**src/rtl/mbist_pkg.sv**
```systemverilog
`default_nettype none
// ============================================================================
// Module  : mbist_pkg
// Purpose : Shared types and constant March C- element table for the MBIST
//           march controller and its address generator.
// Contents: state_t (FSM states), elem_t (march element index),
//           march_elem_t (per-element direction / op count / r-w pattern),
//           march_table() lookup, march_up() direction helper.
// Revision: 1.0 - initial release
// ============================================================================
package mbist_pkg;

  typedef enum logic [1:0] {
    ST_IDLE  = 2'd0,
    ST_RUN   = 2'd1,
    ST_FLUSH = 2'd2,
    ST_DONE  = 2'd3
  } state_t;

  typedef logic [2:0] elem_t;

  localparam elem_t C_LAST_ELEM = 3'd5;

  // up     : 1 = ascending address order
  // nops   : operations per address (1 or 2)
  // rd/wr  : element contains a read / a write (read always comes first)
  // *_pat  : data background bit for read-expect / write
  typedef struct packed {
    logic       up;
    logic [1:0] nops;
    logic       rd;
    logic       wr;
    logic       rd_pat;
    logic       wr_pat;
  } march_elem_t;

  // March C-: up(w0); up(r0,w1); up(r1,w0); down(r0,w1); down(r1,w0); up(r0)
  function automatic march_elem_t march_table(input elem_t e);
    march_elem_t m;
    case (e)
      3'd0:    m = '{up: 1'b1, nops: 2'd1, rd: 1'b0, wr: 1'b1, rd_pat: 1'b0, wr_pat: 1'b0};
      3'd1:    m = '{up: 1'b1, nops: 2'd2, rd: 1'b1, wr: 1'b1, rd_pat: 1'b0, wr_pat: 1'b1};
      3'd2:    m = '{up: 1'b1, nops: 2'd2, rd: 1'b1, wr: 1'b1, rd_pat: 1'b1, wr_pat: 1'b0};
      3'd3:    m = '{up: 1'b0, nops: 2'd2, rd: 1'b1, wr: 1'b1, rd_pat: 1'b0, wr_pat: 1'b1};
      3'd4:    m = '{up: 1'b0, nops: 2'd2, rd: 1'b1, wr: 1'b1, rd_pat: 1'b1, wr_pat: 1'b0};
      3'd5:    m = '{up: 1'b1, nops: 2'd1, rd: 1'b1, wr: 1'b0, rd_pat: 1'b0, wr_pat: 1'b0};
      default: m = '0;
    endcase
    return m;
  endfunction

  function automatic logic march_up(input elem_t e);
    march_elem_t m;
    m = march_table(e);
    return m.up;
  endfunction

endpackage
`default_nettype wire

```
**src/rtl/mbist_addr_gen.sv**
```systemverilog
`default_nettype none
// ============================================================================
// Module  : mbist_addr_gen
// Purpose : Up/down address counter with synchronous load, count enable and
//           a flag marking the final address in the current direction.
// Ports   : clk, rst_n       - clock, async active-low reset
//           load, load_val   - load a new start address (has priority)
//           en, up           - step the counter, direction select
//           addr, last       - current address, last-address-of-sweep flag
// Revision: 1.0 - initial release
// ============================================================================
module mbist_addr_gen #(
  parameter int ADDR_WIDTH = 6
) (
  input  logic                  clk,
  input  logic                  rst_n,
  input  logic                  load,
  input  logic [ADDR_WIDTH-1:0] load_val,
  input  logic                  en,
  input  logic                  up,
  output logic [ADDR_WIDTH-1:0] addr,
  output logic                  last
);

  localparam logic [ADDR_WIDTH-1:0] c_one = {{(ADDR_WIDTH-1){1'b0}}, 1'b1};

  logic [ADDR_WIDTH-1:0] r_addr;

  always_ff @(posedge clk or negedge rst_n) begin
    if (!rst_n) begin
      r_addr <= '0;
    end else if (load) begin
      r_addr <= load_val;
    end else if (en) begin
      r_addr <= up ? (r_addr + c_one) : (r_addr - c_one);
    end
  end

  assign addr = r_addr;
  assign last = up ? (r_addr == '1) : (r_addr == '0);

endmodule
`default_nettype wire

```
**src/rtl/mbist_march_ctrl.sv**
```systemverilog
`default_nettype none
// ============================================================================
// Module  : mbist_march_ctrl
// Purpose : March C- memory BIST controller. Sequences 10N memory operations,
//           compares read data one cycle after each read strobe and records
//           the address of the first mismatch.
// Ports   : clk, rst_n            - clock, async active-low reset
//           start                 - launch pulse (honoured in IDLE/DONE only)
//           ram_rdata             - memory read data, one cycle after bist_re
//           NbarT                 - 1 while BIST owns the memory
//           bist_addr/wdata/we/re - memory command outputs
//           done, fail, fail_addr - completion, sticky fail, first bad address
// Revision: 1.0 - initial release
// ============================================================================
module mbist_march_ctrl
  import mbist_pkg::*;
#(
  parameter int ADDR_WIDTH = 6,
  parameter int DATA_WIDTH = 8
) (
  input  logic                  clk,
  input  logic                  rst_n,
  input  logic                  start,
  input  logic [DATA_WIDTH-1:0] ram_rdata,
  output logic                  NbarT,
  output logic [ADDR_WIDTH-1:0] bist_addr,
  output logic [DATA_WIDTH-1:0] bist_wdata,
  output logic                  bist_we,
  output logic                  bist_re,
  output logic                  done,
  output logic                  fail,
  output logic [ADDR_WIDTH-1:0] fail_addr
);

  state_t                r_state, w_state_nxt;
  elem_t                 r_elem;
  logic                  r_phase;        // 0 = first op at this address
  march_elem_t           w_cur;
  logic                  w_start, w_run;
  logic                  w_op_rd, w_op_wr;
  logic                  w_addr_done, w_elem_done, w_test_done;
  logic [ADDR_WIDTH-1:0] w_addr, w_load_val;
  logic                  w_addr_last, w_load, w_en;

  logic                  r_rd_vld;
  logic [DATA_WIDTH-1:0] r_exp;
  logic [ADDR_WIDTH-1:0] r_exp_addr;
  logic                  r_fail;
  logic [ADDR_WIDTH-1:0] r_fail_addr;

  assign w_cur   = march_table(r_elem);
  assign w_start = start && ((r_state == ST_IDLE) || (r_state == ST_DONE));
  assign w_run   = (r_state == ST_RUN);

  // Two-op elements read on phase 0 and write on phase 1.
  assign w_op_rd     = w_run && w_cur.rd && !r_phase;
  assign w_op_wr     = w_run && w_cur.wr && (r_phase || !w_cur.rd);
  assign w_addr_done = w_run && ((w_cur.nops == 2'd1) || r_phase);
  assign w_elem_done = w_addr_done && w_addr_last;
  assign w_test_done = w_elem_done && (r_elem == C_LAST_ELEM);

  // Reload the sweep start on the last op of an element so the next element
  // begins on the very next cycle.
  assign w_load     = w_start || (w_elem_done && !w_test_done);
  assign w_load_val = (w_start || march_up(r_elem + 3'd1)) ? '0 : '1;
  assign w_en       = w_addr_done && !w_addr_last;

  mbist_addr_gen #(
    .ADDR_WIDTH (ADDR_WIDTH)
  ) u_addr_gen (
    .clk      (clk),
    .rst_n    (rst_n),
    .load     (w_load),
    .load_val (w_load_val),
    .en       (w_en),
    .up       (w_cur.up),
    .addr     (w_addr),
    .last     (w_addr_last)
  );

  always_ff @(posedge clk or negedge rst_n) begin
    if (!rst_n) begin
      r_state <= ST_IDLE;
    end else begin
      r_state <= w_state_nxt;
    end
  end

  always_comb begin
    w_state_nxt = r_state;
    NbarT       = 1'b0;
    bist_addr   = '0;
    bist_wdata  = '0;
    bist_we     = 1'b0;
    bist_re     = 1'b0;
    done        = 1'b0;
    case (r_state)
      ST_IDLE: begin
        if (w_start) w_state_nxt = ST_RUN;
      end
      ST_RUN: begin
        NbarT      = 1'b1;
        bist_addr  = w_addr;
        bist_we    = w_op_wr;
        bist_re    = w_op_rd;
        bist_wdata = w_op_wr ? {DATA_WIDTH{w_cur.wr_pat}} : '0;
        if (w_test_done) w_state_nxt = ST_FLUSH;
      end
      ST_FLUSH: begin
        NbarT       = 1'b1;
        w_state_nxt = ST_DONE;
      end
      ST_DONE: begin
        done = 1'b1;
        if (w_start) w_state_nxt = ST_RUN;
      end
      default: w_state_nxt = ST_IDLE;
    endcase
  end

  always_ff @(posedge clk or negedge rst_n) begin
    if (!rst_n) begin
      r_elem  <= '0;
      r_phase <= 1'b0;
    end else if (w_start) begin
      r_elem  <= '0;
      r_phase <= 1'b0;
    end else if (w_run) begin
      if (w_addr_done) begin
        r_phase <= 1'b0;
        if (w_elem_done && !w_test_done) r_elem <= r_elem + 3'd1;
      end else begin
        r_phase <= 1'b1;
      end
    end
  end

  // Expected data and address travel one cycle behind the read strobe to
  // line up with the synchronous memory's read data.
  always_ff @(posedge clk or negedge rst_n) begin
    if (!rst_n) begin
      r_rd_vld   <= 1'b0;
      r_exp      <= '0;
      r_exp_addr <= '0;
    end else begin
      r_rd_vld   <= w_op_rd;
      r_exp      <= {DATA_WIDTH{w_cur.rd_pat}};
      r_exp_addr <= w_addr;
    end
  end

  always_ff @(posedge clk or negedge rst_n) begin
    if (!rst_n) begin
      r_fail      <= 1'b0;
      r_fail_addr <= '0;
    end else if (w_start) begin
      r_fail      <= 1'b0;
      r_fail_addr <= '0;
    end else if (r_rd_vld && (ram_rdata != r_exp) && !r_fail) begin
      r_fail      <= 1'b1;
      r_fail_addr <= r_exp_addr;
    end
  end

  assign fail      = r_fail;
  assign fail_addr = r_fail_addr;

endmodule
`default_nettype wire

```
**config.mk**
```make
export PLATFORM = ihp-sg13g2
export DESIGN_NAME = mbist_march_ctrl
export DESIGN_NICKNAME = d
export VERILOG_FILES = /design/src/rtl/mbist_pkg.sv /design/src/rtl/mbist_addr_gen.sv /design/src/rtl/mbist_march_ctrl.sv
export SDC_FILE = /design/constraint.sdc
export NUM_CORES = 1
export LEC_CHECK = 0
export ABC_AREA = 1
export BUFFER_PORTS_ARGS = -buffer_cell sg13g2_buf_4
export CORE_MARGIN = 18
export CORE_UTILIZATION = 55
export CTS_CLUSTER_DIAMETER = 100
export DETAILED_ROUTE_END_ITERATION = 10
export HOLD_SLACK_MARGIN = 0.12
export PLACE_DENSITY_LB_ADDON = 0.3
export SLEW_MARGIN = 20
export SYNTH_ARGS = -nofsm -noshare
export SYNTH_HDL_FRONTEND = slang
export SYNTH_SLANG_ARGS = --single-unit
```
**constraint.sdc**
```tcl
create_clock -name clk -period 2.31 [get_ports clk]
set_clock_uncertainty 0.15 [all_clocks]
set_input_delay 0.3465 -clock clk [delete_from_list [all_inputs] [get_ports clk]]
set_output_delay 0.3465 -clock clk [all_outputs]
set_load 0.05 [all_outputs]
```
==> results summary, run 1 <==
The final instance area is about 3300 um2. Among cell families on the critical path, the largest total delay comes from simple AND/OR/NAND/NOR gates. The first global-routing pass estimated 7.67 mm of wire. The smallest hold slack came out at ~120 ps.

The Yosys warning count came out at 1. The global-route usage over all layers came out at 0.0616. The worst flop-to-flop path startpoint is r_elem[0]. In the final layout, the share of cells above drive strength 1 is 0.226.

The sequential element share of the synthesized area is 0.485. The ratio of total power to cell area is roughly 660 nW/um2. The global placer's final weighted congestion is between 0.4 and 0.5. For this block, the initial DRC count from the detailed router was between 60 and 70. The aggregate negative setup slack is 0 ps. After synthesis the netlist holds a flip-flop and latch count of 27. After detailed routing, the average wire length per cell comes to 19.1 um. Counting the buffers created by CTS gives 5. The worst setup path is captured at a primary output. The largest fanout of any net on the critical path is 8. The storage element area came out at approximately 1300 um2.

The number of rows created at floorplan is 18. The clock net in this run drives a total of 27 sinks. The overall die width is between 100 and 150 um. The worst hold path class is reg2reg. The total of endpoints with negative setup slack in the final report came out at 0. The number of distinct library cells after synthesis is 21. The post-synthesis cell area is about 2700 um2. The total core area is between 4000 and 5000 um2. The cell count after synthesis is 201. The share of the synthesized area in the top cell type came out at 0.485. By count the netlist is led by 39 x nand2_1, 32 x inv_1, 27 x dfrbpq_1. The most used flip-flop cell after synthesis is dfrbpq_1.

The tree is rooted in a buf_4. After clock tree synthesis, the clock-pin slew on the worst setup and hold paths is approximately 50 ps. Setup repair after global routing left no endpoint under its margin. The number of H-tree branching levels is 2. The number of vias after detailed routing is ~1,300.

TritonCTS built the clock tree. The number of max-fanout violations in the final report came out at 0. The total congestion overflow after global routing came out at 0. The part of the power in combinational logic came out at 0.461. The clock reaches the later pin of the worst-skew pair after roughly 190 ps. The placed wire-length estimate after detailed placement came out at about 3.7 mm. The most numerous cell type found on the critical path is nand2_1. The endpoint identified for the worst register-to-register timing path is r_elem[2]. The number of fillers in the final layout is 243.

The worst hold path endpoint is r_exp_addr[1]. The maximum VDD drop is between 0.003 and 0.004 V. The number of max-slew violations in the final report came to 0. The number of cells on the worst hold path came out at 0. The signal on the critical path passes through nor2_1 -> a21oi_1 -> nand2_1 -> nand2_1 -> nor3_1 -> buf_4. The data arrival at the endpoint of the critical path came out at roughly 1500 ps. The slowest stage of the critical path belongs to the cell nor3_1. The post-route clock period utilization came out at 0.843. The count of antenna-violating nets left after detailed routing is 0. The number of search-and-repair iterations in the first detailed-routing pass is 4. Summed over all cells, the static leakage comes to ~110 nW. The number of cells on the worst reg-to-reg path came out at 9. The number of antenna violations at the first check in global routing is 0. The area used by multi-input combinational logic is between 1000 and 1500 um2. The actual transition at the worst max-transition pin came out at 476 ps. The number of ports placed on the die boundary came out at 36. The final layout contains routed wiring with a total length of between 4 and 5 mm. The critical path data required time is 1810 ps.

The switching portion of total power came out at 0.382. The floorplan step defined a die boundary enclosing 11,300 um2. The via count of the first global-routing pass came out at between 1,000 and 1,500. The routed via count divided by cell count is around 5.3. dfrbpq_1 takes more of the synthesized area than any other cell.

The portion of total power attributed to sequential cells is 0.459. The tool flagged a number of max-cap violations equal to 0. The worst setup slack for register-to-register paths came out at roughly 840 ps. Among all cell types in the netlist, the one instantiated most often is nand2_1. The tightest slew margin relative to the limit is 0.810. Yosys attributes the largest share of cell area to dfrbpq_1 48%, nand2_1 10%, nor2_1 6.9%. The number of hold violations in the final report came out at 0. The final core utilization came out at 0.693.

The vertical extent of the die came out at roughly 110 um. Entering global routing, the biggest net connects 9 pins. The peak per-stage delay on the critical path is 390 ps. The internal power component came out at 1.35 mW.

The number of DRC violations after detailed routing is 0. The number of diodes came out at 0. The starting density of the core came out at 0.572.

The minimum clock period is slightly below 2000 ps. Together, buffers and inverters on the worst path number 1. The flow ran to the end, and the final reports show no timing, DRC or antenna violations. The switching component of the power is approximately 830 uW.

Once placement finished, the instance area stood at 3210 um2. The clock tree buffer depth is 2. The setup path with the least slack is of type reg2out. The average instance area after synthesis is 13.6 um2. The net count after synthesis is 212. Timing would allow up to approximately 0.51 GHz. STA classifies the critical path startpoint as a flip-flop.

The startpoint of the tightest hold check path is u_addr_gen.addr[1]. The area growth from synthesis to layout came out at 21.0%. The number of nets in the layout is 251. During placement, the flow inserted port buffers numbering 35. The design received a total of 0 well taps at floorplan. The part of the power in the clock network is 0.080.
[cells by family (layout without fill, tap and decap cells)]
family,Yosys count,count (layout),synth area share
DFF,27,27,0.485
and+or+nand+nor,98,98,0.298
xor gates and xnor gates,5,5,0.0266
buffers and inverters,41,79,0.0891
AOI/OAI and AO/OA,30,30,0.102
[how the worst max path moves through the flow]
stage | slack (ps) | from | to | cells past startpoint
4_1_cts | 350 | r_elem[0] | bist_wdata[7] | 6
6_report | 360 | r_elem[0] | bist_wdata[7] | 6
3_5_place_dp | 580 | r_elem[0] | bist_wdata[7] | 6
2_1_floorplan | 310 | r_elem[0] | bist_wdata[1] | 6
5_1_grt | 210 | r_elem[0] | bist_wdata[0] | 6
3_3_place_gp | 640 | r_elem[0] | bist_wdata[3] | 6
[metrics by stage]
step                total power [mW]  cells  setup WS [ps]
floorplan                       1.69    201            308
global placement                2.00    232            638
detailed placement              2.01    232            575
CTS                             2.20    239            345
global route                    2.33    239            213
finish                          2.18    239            362
[flip-flops by register name, indices dropped and copies added (netlist names)]
name	flops
fail	1
fail_addr	6
r_elem	3
r_exp	1
r_exp_addr	6
r_phase	1
r_rd_vld	1
r_state	2
u_addr_gen.addr	6
[area by class of cell]
| cell class | instances | share of cell area |
|---|---|---|
| multi-input combinational | 133 | 0.352 |
| inverter | 34 | 0.0582 |
| clock inverter | 1 | 0.00165 |
| timing repair buffer | 39 | 0.165 |
| clock buffer | 5 | 0.0220 |
| sequential | 27 | 0.401 |
[timing repair]
item,4_1_cts,5_1_grt
hold buffers,1,0
resized for setup,0,0
setup buffers,0,0
endpoints found under the hold margin,1,0
[layout by cell type (no fill, tap or decap), types with 5 or more instances in the layout]
cell type  synthesis  routed
xnor2_1            5       5
o21ai_1           12      12
buf_4              0      40
nand2_2            7       7
inv_1             32      33
a21oi_1           16      16
nor2_1            26      26
dfrbpq_1          27      27
nand3_1           12      12
nand2_1           39      39
[layer usage]
| metal | GRT usage | vias to the layer above | wire length [um] |
|---|---|---|---|
| Metal4 | 0 | 0 | 65 |
| Metal2 | 0.164 | 533 | 2660 |
| Metal3 | 0.0913 | 18 | 1840 |
| Metal1 | - | 727 | - |
| Metal5 | 0 | - | 0 |
[power by group through the flow]
stage               sequential, mW  combinational (mW)  clock (mW)
floorplan                     1.08               0.614           0
global placement              1.01               0.990           0
detailed placement            1.01                1.00           0
CTS                           1.00                1.02       0.181
global route                  1.02                1.11       0.196
finish                        1.00                1.01       0.175
(Power assumes the default switching activity.)
==> inputs of run 2 (changes only) <==
--- a/config.mk
+++ b/config.mk
@@ -5,10 +5,10 @@
 export SDC_FILE = /design/constraint.sdc
 export NUM_CORES = 1
 export LEC_CHECK = 0
-export ABC_AREA = 1
+export ABC_AREA = 0
 export BUFFER_PORTS_ARGS = -buffer_cell sg13g2_buf_4
 export CORE_MARGIN = 18
-export CORE_UTILIZATION = 55
+export CORE_UTILIZATION = 50
 export CTS_CLUSTER_DIAMETER = 100
 export DETAILED_ROUTE_END_ITERATION = 10
 export HOLD_SLACK_MARGIN = 0.12
==> constraint.sdc (replaced) <==
create_clock -name clk -period 1.55 [get_ports clk]
set_clock_uncertainty 0.15 [all_clocks]
set_input_delay 0.2325 -clock clk [delete_from_list [all_inputs] [get_ports clk]]
set_output_delay 0.2325 -clock clk [all_outputs]
set_load 0.05 [all_outputs]
==> run 2 against run 1 <==
Sequential power increased by 51%. Global-route usage decreased by 0.10 points. Wire length increased by 14%. Flip-flop and latch count unchanged. Worst hold slack improved by 6.6 ps. Critical endpoint is now u_addr_gen.addr[4]. Cell count decreased by 7.5%.
==> results summary, run 2 <==
The run finished with clean final reports. The largest fanout of any net on the critical path came out at 8. Counting stages on the worst path, the most repeated cell is mux2_1. The number of cells on the worst hold path is 0. Setup repair after global routing left no endpoint under its margin. The net count after synthesis came out at 187. The actual transition at the worst max-transition pin is ~470 ps. dfrbpq_1 is the most common cell in the netlist. The switching portion of total power came out at 0.365.

At the end of the flow, the number of nets in the layout was around 230. The number of vias after detailed routing came out at between 1,000 and 1,500. The cell chosen for the clock root is buf_4. Summing all multi-input logic gate instances after layout gives about 1300 um2. The switching component of the power came out at roughly 1.3 mW.

By startpoint and endpoint, the worst setup path is classified as reg2reg. In the final layout, flip-flops and latches occupy roughly 1300 um2. After synthesis, the most frequently instantiated cells are 27 x dfrbpq_1, 17 x nand3_1, 14 x and2_1.

The initial detailed-routing violation count came out at roughly 170. After detailed routing, the total wire length is slightly above 5 mm. The clock transition at the register clock pins on the worst setup and hold paths after CTS came out at 50 ps.

Leaving out fill and tap cells, the most frequent cells in the layout are 40 x buf_4, 27 x dfrbpq_1, 17 x nand3_1. The signal on the critical path passes through buf_1 -> mux2_1 -> mux2_1 -> and4_2 -> nand4_1 -> nand3b_1. The TritonCTS sink count came out at 27. The fmax came out at between 0.6 and 0.7 GHz. STA classifies the critical path endpoint as a flip-flop. The number of fillers in the final layout is ~280. The path with the worst hold slack has its endpoint at r_exp_addr[3]. The count of antenna-violating nets left after detailed routing is 0. The worst flop-to-flop path startpoint is r_elem[2]. The area of placed instances is 3320 um2.

The number of max-slew violations in the final report is 0. Counting flops and latches in the post-synthesis netlist gives 27. The share of the synthesized area in the top cell type came out at 0.455. Summed over all instances, the cell type with the most area after synthesis is dfrbpq_1. The portion of total power attributed to sequential cells is 0.437. Buffers placed on the I/O ports in this run total 35. The number of clock buffers added by TritonCTS is 5.

The number of tap cells added at floorplan came out at 0. After synthesis, the netlist uses 31 different library cells. The number of max-fanout violations in the final report is 0. The total congestion overflow after global routing came out at 0. For the final routed database, the setup TNS stands at 0 ps. The congestion estimate from routability-driven global placement came to just under 0.5. The final instance area came out at between 3000 and 4000 um2. The global-route usage over all layers came out at 0.0606. The leakage power of the design is around 140 nW. TritonCTS built the clock tree. In this run the number of H-tree levels came out at 2. The initial utilization of the core area, before any placement, comes to 0.534. The clock latency reported for the late side of the worst-skew pair is between 150 and 200 ps.

The internal power component is 2.20 mW. The number of rows created at floorplan is 19. The worst setup slack for register-to-register paths is between 100 and 150 ps. The longest clock path from root to sink contains 2 buffers. After synthesis, the cell types taking the most area are dfrbpq_1 46%, mux2_1 6.2%, nand3_1 5.3%. The kind of start point of the critical path is a flip-flop. The slowest stage of the critical path belongs to the cell dfrbpq_1. The worst register-to-register path ends at u_addr_gen.addr[4].

The vertical extent of the die is ~110 um. The proportion of layout cells with a drive suffix above 1 came out at 0.222. The floorplan step defined a die boundary enclosing 12,600 um2.

The via count of the first global-routing pass was 1,380. The number of diodes is 0. The Yosys warning count came out at 1.

The pin count of the biggest net entering global routing is 9. The commonest non-fill, non-tap cell in the layout is buf_4. Of the available clock period, the critical path in the final layout requires 0.928. The number of hold violations in the final report is 0.

The first TritonRoute pass finished after 4 iterations. The startpoint of the tightest hold check path is u_addr_gen.addr[3]. Relative to the synthesized area, the layout overhead comes to 20.6%. The number of ports placed on the die boundary came out at 36.

The most used flip-flop cell after synthesis is dfrbpq_1. The number of cells on the worst reg-to-reg path is 6. The max capacitance violation total is 0. The first-pass GRT wire length came out at between 8 and 9 mm. The ratio of total power to cell area is between 900 and 1000 nW/um2.

For the worst setup path, the data arrival time is between 1000 and 1500 ps. The routed length per instance came out at between 20 and 25 um. The part of the power in the clock network came out at 0.075. The number of DRC violations after detailed routing came out at 0.

Of the total power, combinational logic draws 0.488. The number of antenna violations at the first check in global routing is 0. The wire-length estimate of the detail-placed layout is 4.20 mm. In this run the cell area of the synthesized design comes to 2910 um2. The maximum VDD drop came out at between 0.01 and 0.015 V.

Of the synthesized area, sequential elements account for 0.455. The routed via count divided by cell count came out at 6.27. The cell count after synthesis is roughly 180. The critical path data required time is ~1500 ps. The worst hold path belongs to the class reg2reg. Counting I/O delays and the setup requirement, the final critical path takes around 1400 ps.

The region available for standard cell placement spans 5450 um2. The overall die width came out at between 100 and 150 um. Averaged over all synthesized cells, the footprint is ~17 um2.

The tightest slew margin relative to the limit is 0.814. The total power came out at approximately 3.5 mW. The peak per-stage delay on the critical path came out at ~260 ps. The total of endpoints with negative setup slack in the final report is 0.
## run 2: worst max path at each step
stage                         endpoint    startpoint  depth (start not counted)
floorplan                bist_wdata[1]    r_state[0]                          3
global placement          fail_addr[2]  ram_rdata[0]                          6
detailed placement        fail_addr[2]  ram_rdata[0]                          6
CTS                      bist_wdata[5]     r_elem[2]                          4
global route        u_addr_gen.addr[4]     r_elem[2]                          6
finish              u_addr_gen.addr[4]     r_elem[2]                          6
## run 2: logic make-up after synthesis
| kind of cell | count (synthesis) | synth area share |
|---|---|---|
| AOI/OAI and AO/OA | 16 | 0.0549 |
| DFF | 27 | 0.455 |
| buffers and inverters | 25 | 0.0874 |
| muxes | 10 | 0.0624 |
| xor gates and xnor gates | 4 | 0.0200 |
| and+or+nand+nor | 94 | 0.320 |
## run 2: power by group through the flow
stage | clock (mW) | combinational [mW] | sequential [mW]
4_1_cts | 0.266 | 1.67 | 1.52
2_1_floorplan | 0 | 1.19 | 1.59
5_1_grt | 0.292 | 1.82 | 1.55
3_3_place_gp | 0 | 1.60 | 1.52
3_5_place_dp | 0 | 1.63 | 1.53
6_report | 0.261 | 1.69 | 1.51
## run 2: cell type report
class                   instances  share of cell area
inverters                       8              0.0124
repair buffers                 56               0.207
flip-flops and latches         27               0.377
multi-input cells             124               0.381
clock buffers                   5              0.0207
clock inverters                 1             0.00155
## run 2: repair_timing
item,in CTS,in global routing
gates resized for setup,0,1
hold buffers,5,0
setup endpoints to repair,0,10
hold endpoints to repair,9,0
setup buffers,0,1
## run 2: metrics by stage
| stage | hold slack (ps) | setup WS, ps | cells | utilization |
|---|---|---|---|---|
| floorplan | 61.8 | 92.8 | 176 | - |
| global placement | 80.6 | 150 | 209 | 0.610 |
| detailed placement | 79.0 | 128 | 209 | 0.610 |
| CTS | 129 | 51.7 | 220 | 0.639 |
| global route | 144 | 20.1 | 221 | 0.644 |
| finish | 129 | 112 | 221 | 0.644 |
## run 2: worst max-delay path: cells and delay by family (launching register included)
kind,cells,cell delay [ps]
buffers and inverters,1,130
muxes,2,370
and+or+nand+nor,3,400
DFF,1,260
## run 2: per-layer routing
layer | GRT usage | part of all wire | up-vias | routed length, um
Metal1 | - | - | 731 | -
Metal2 | 0.161 | 0.53 | 617 | 2760
Metal4 | 0 | 0.033 | 0 | 174
Metal3 | 0.0906 | 0.44 | 38 | 2260
Metal5 | 0 | 0 | - | 0
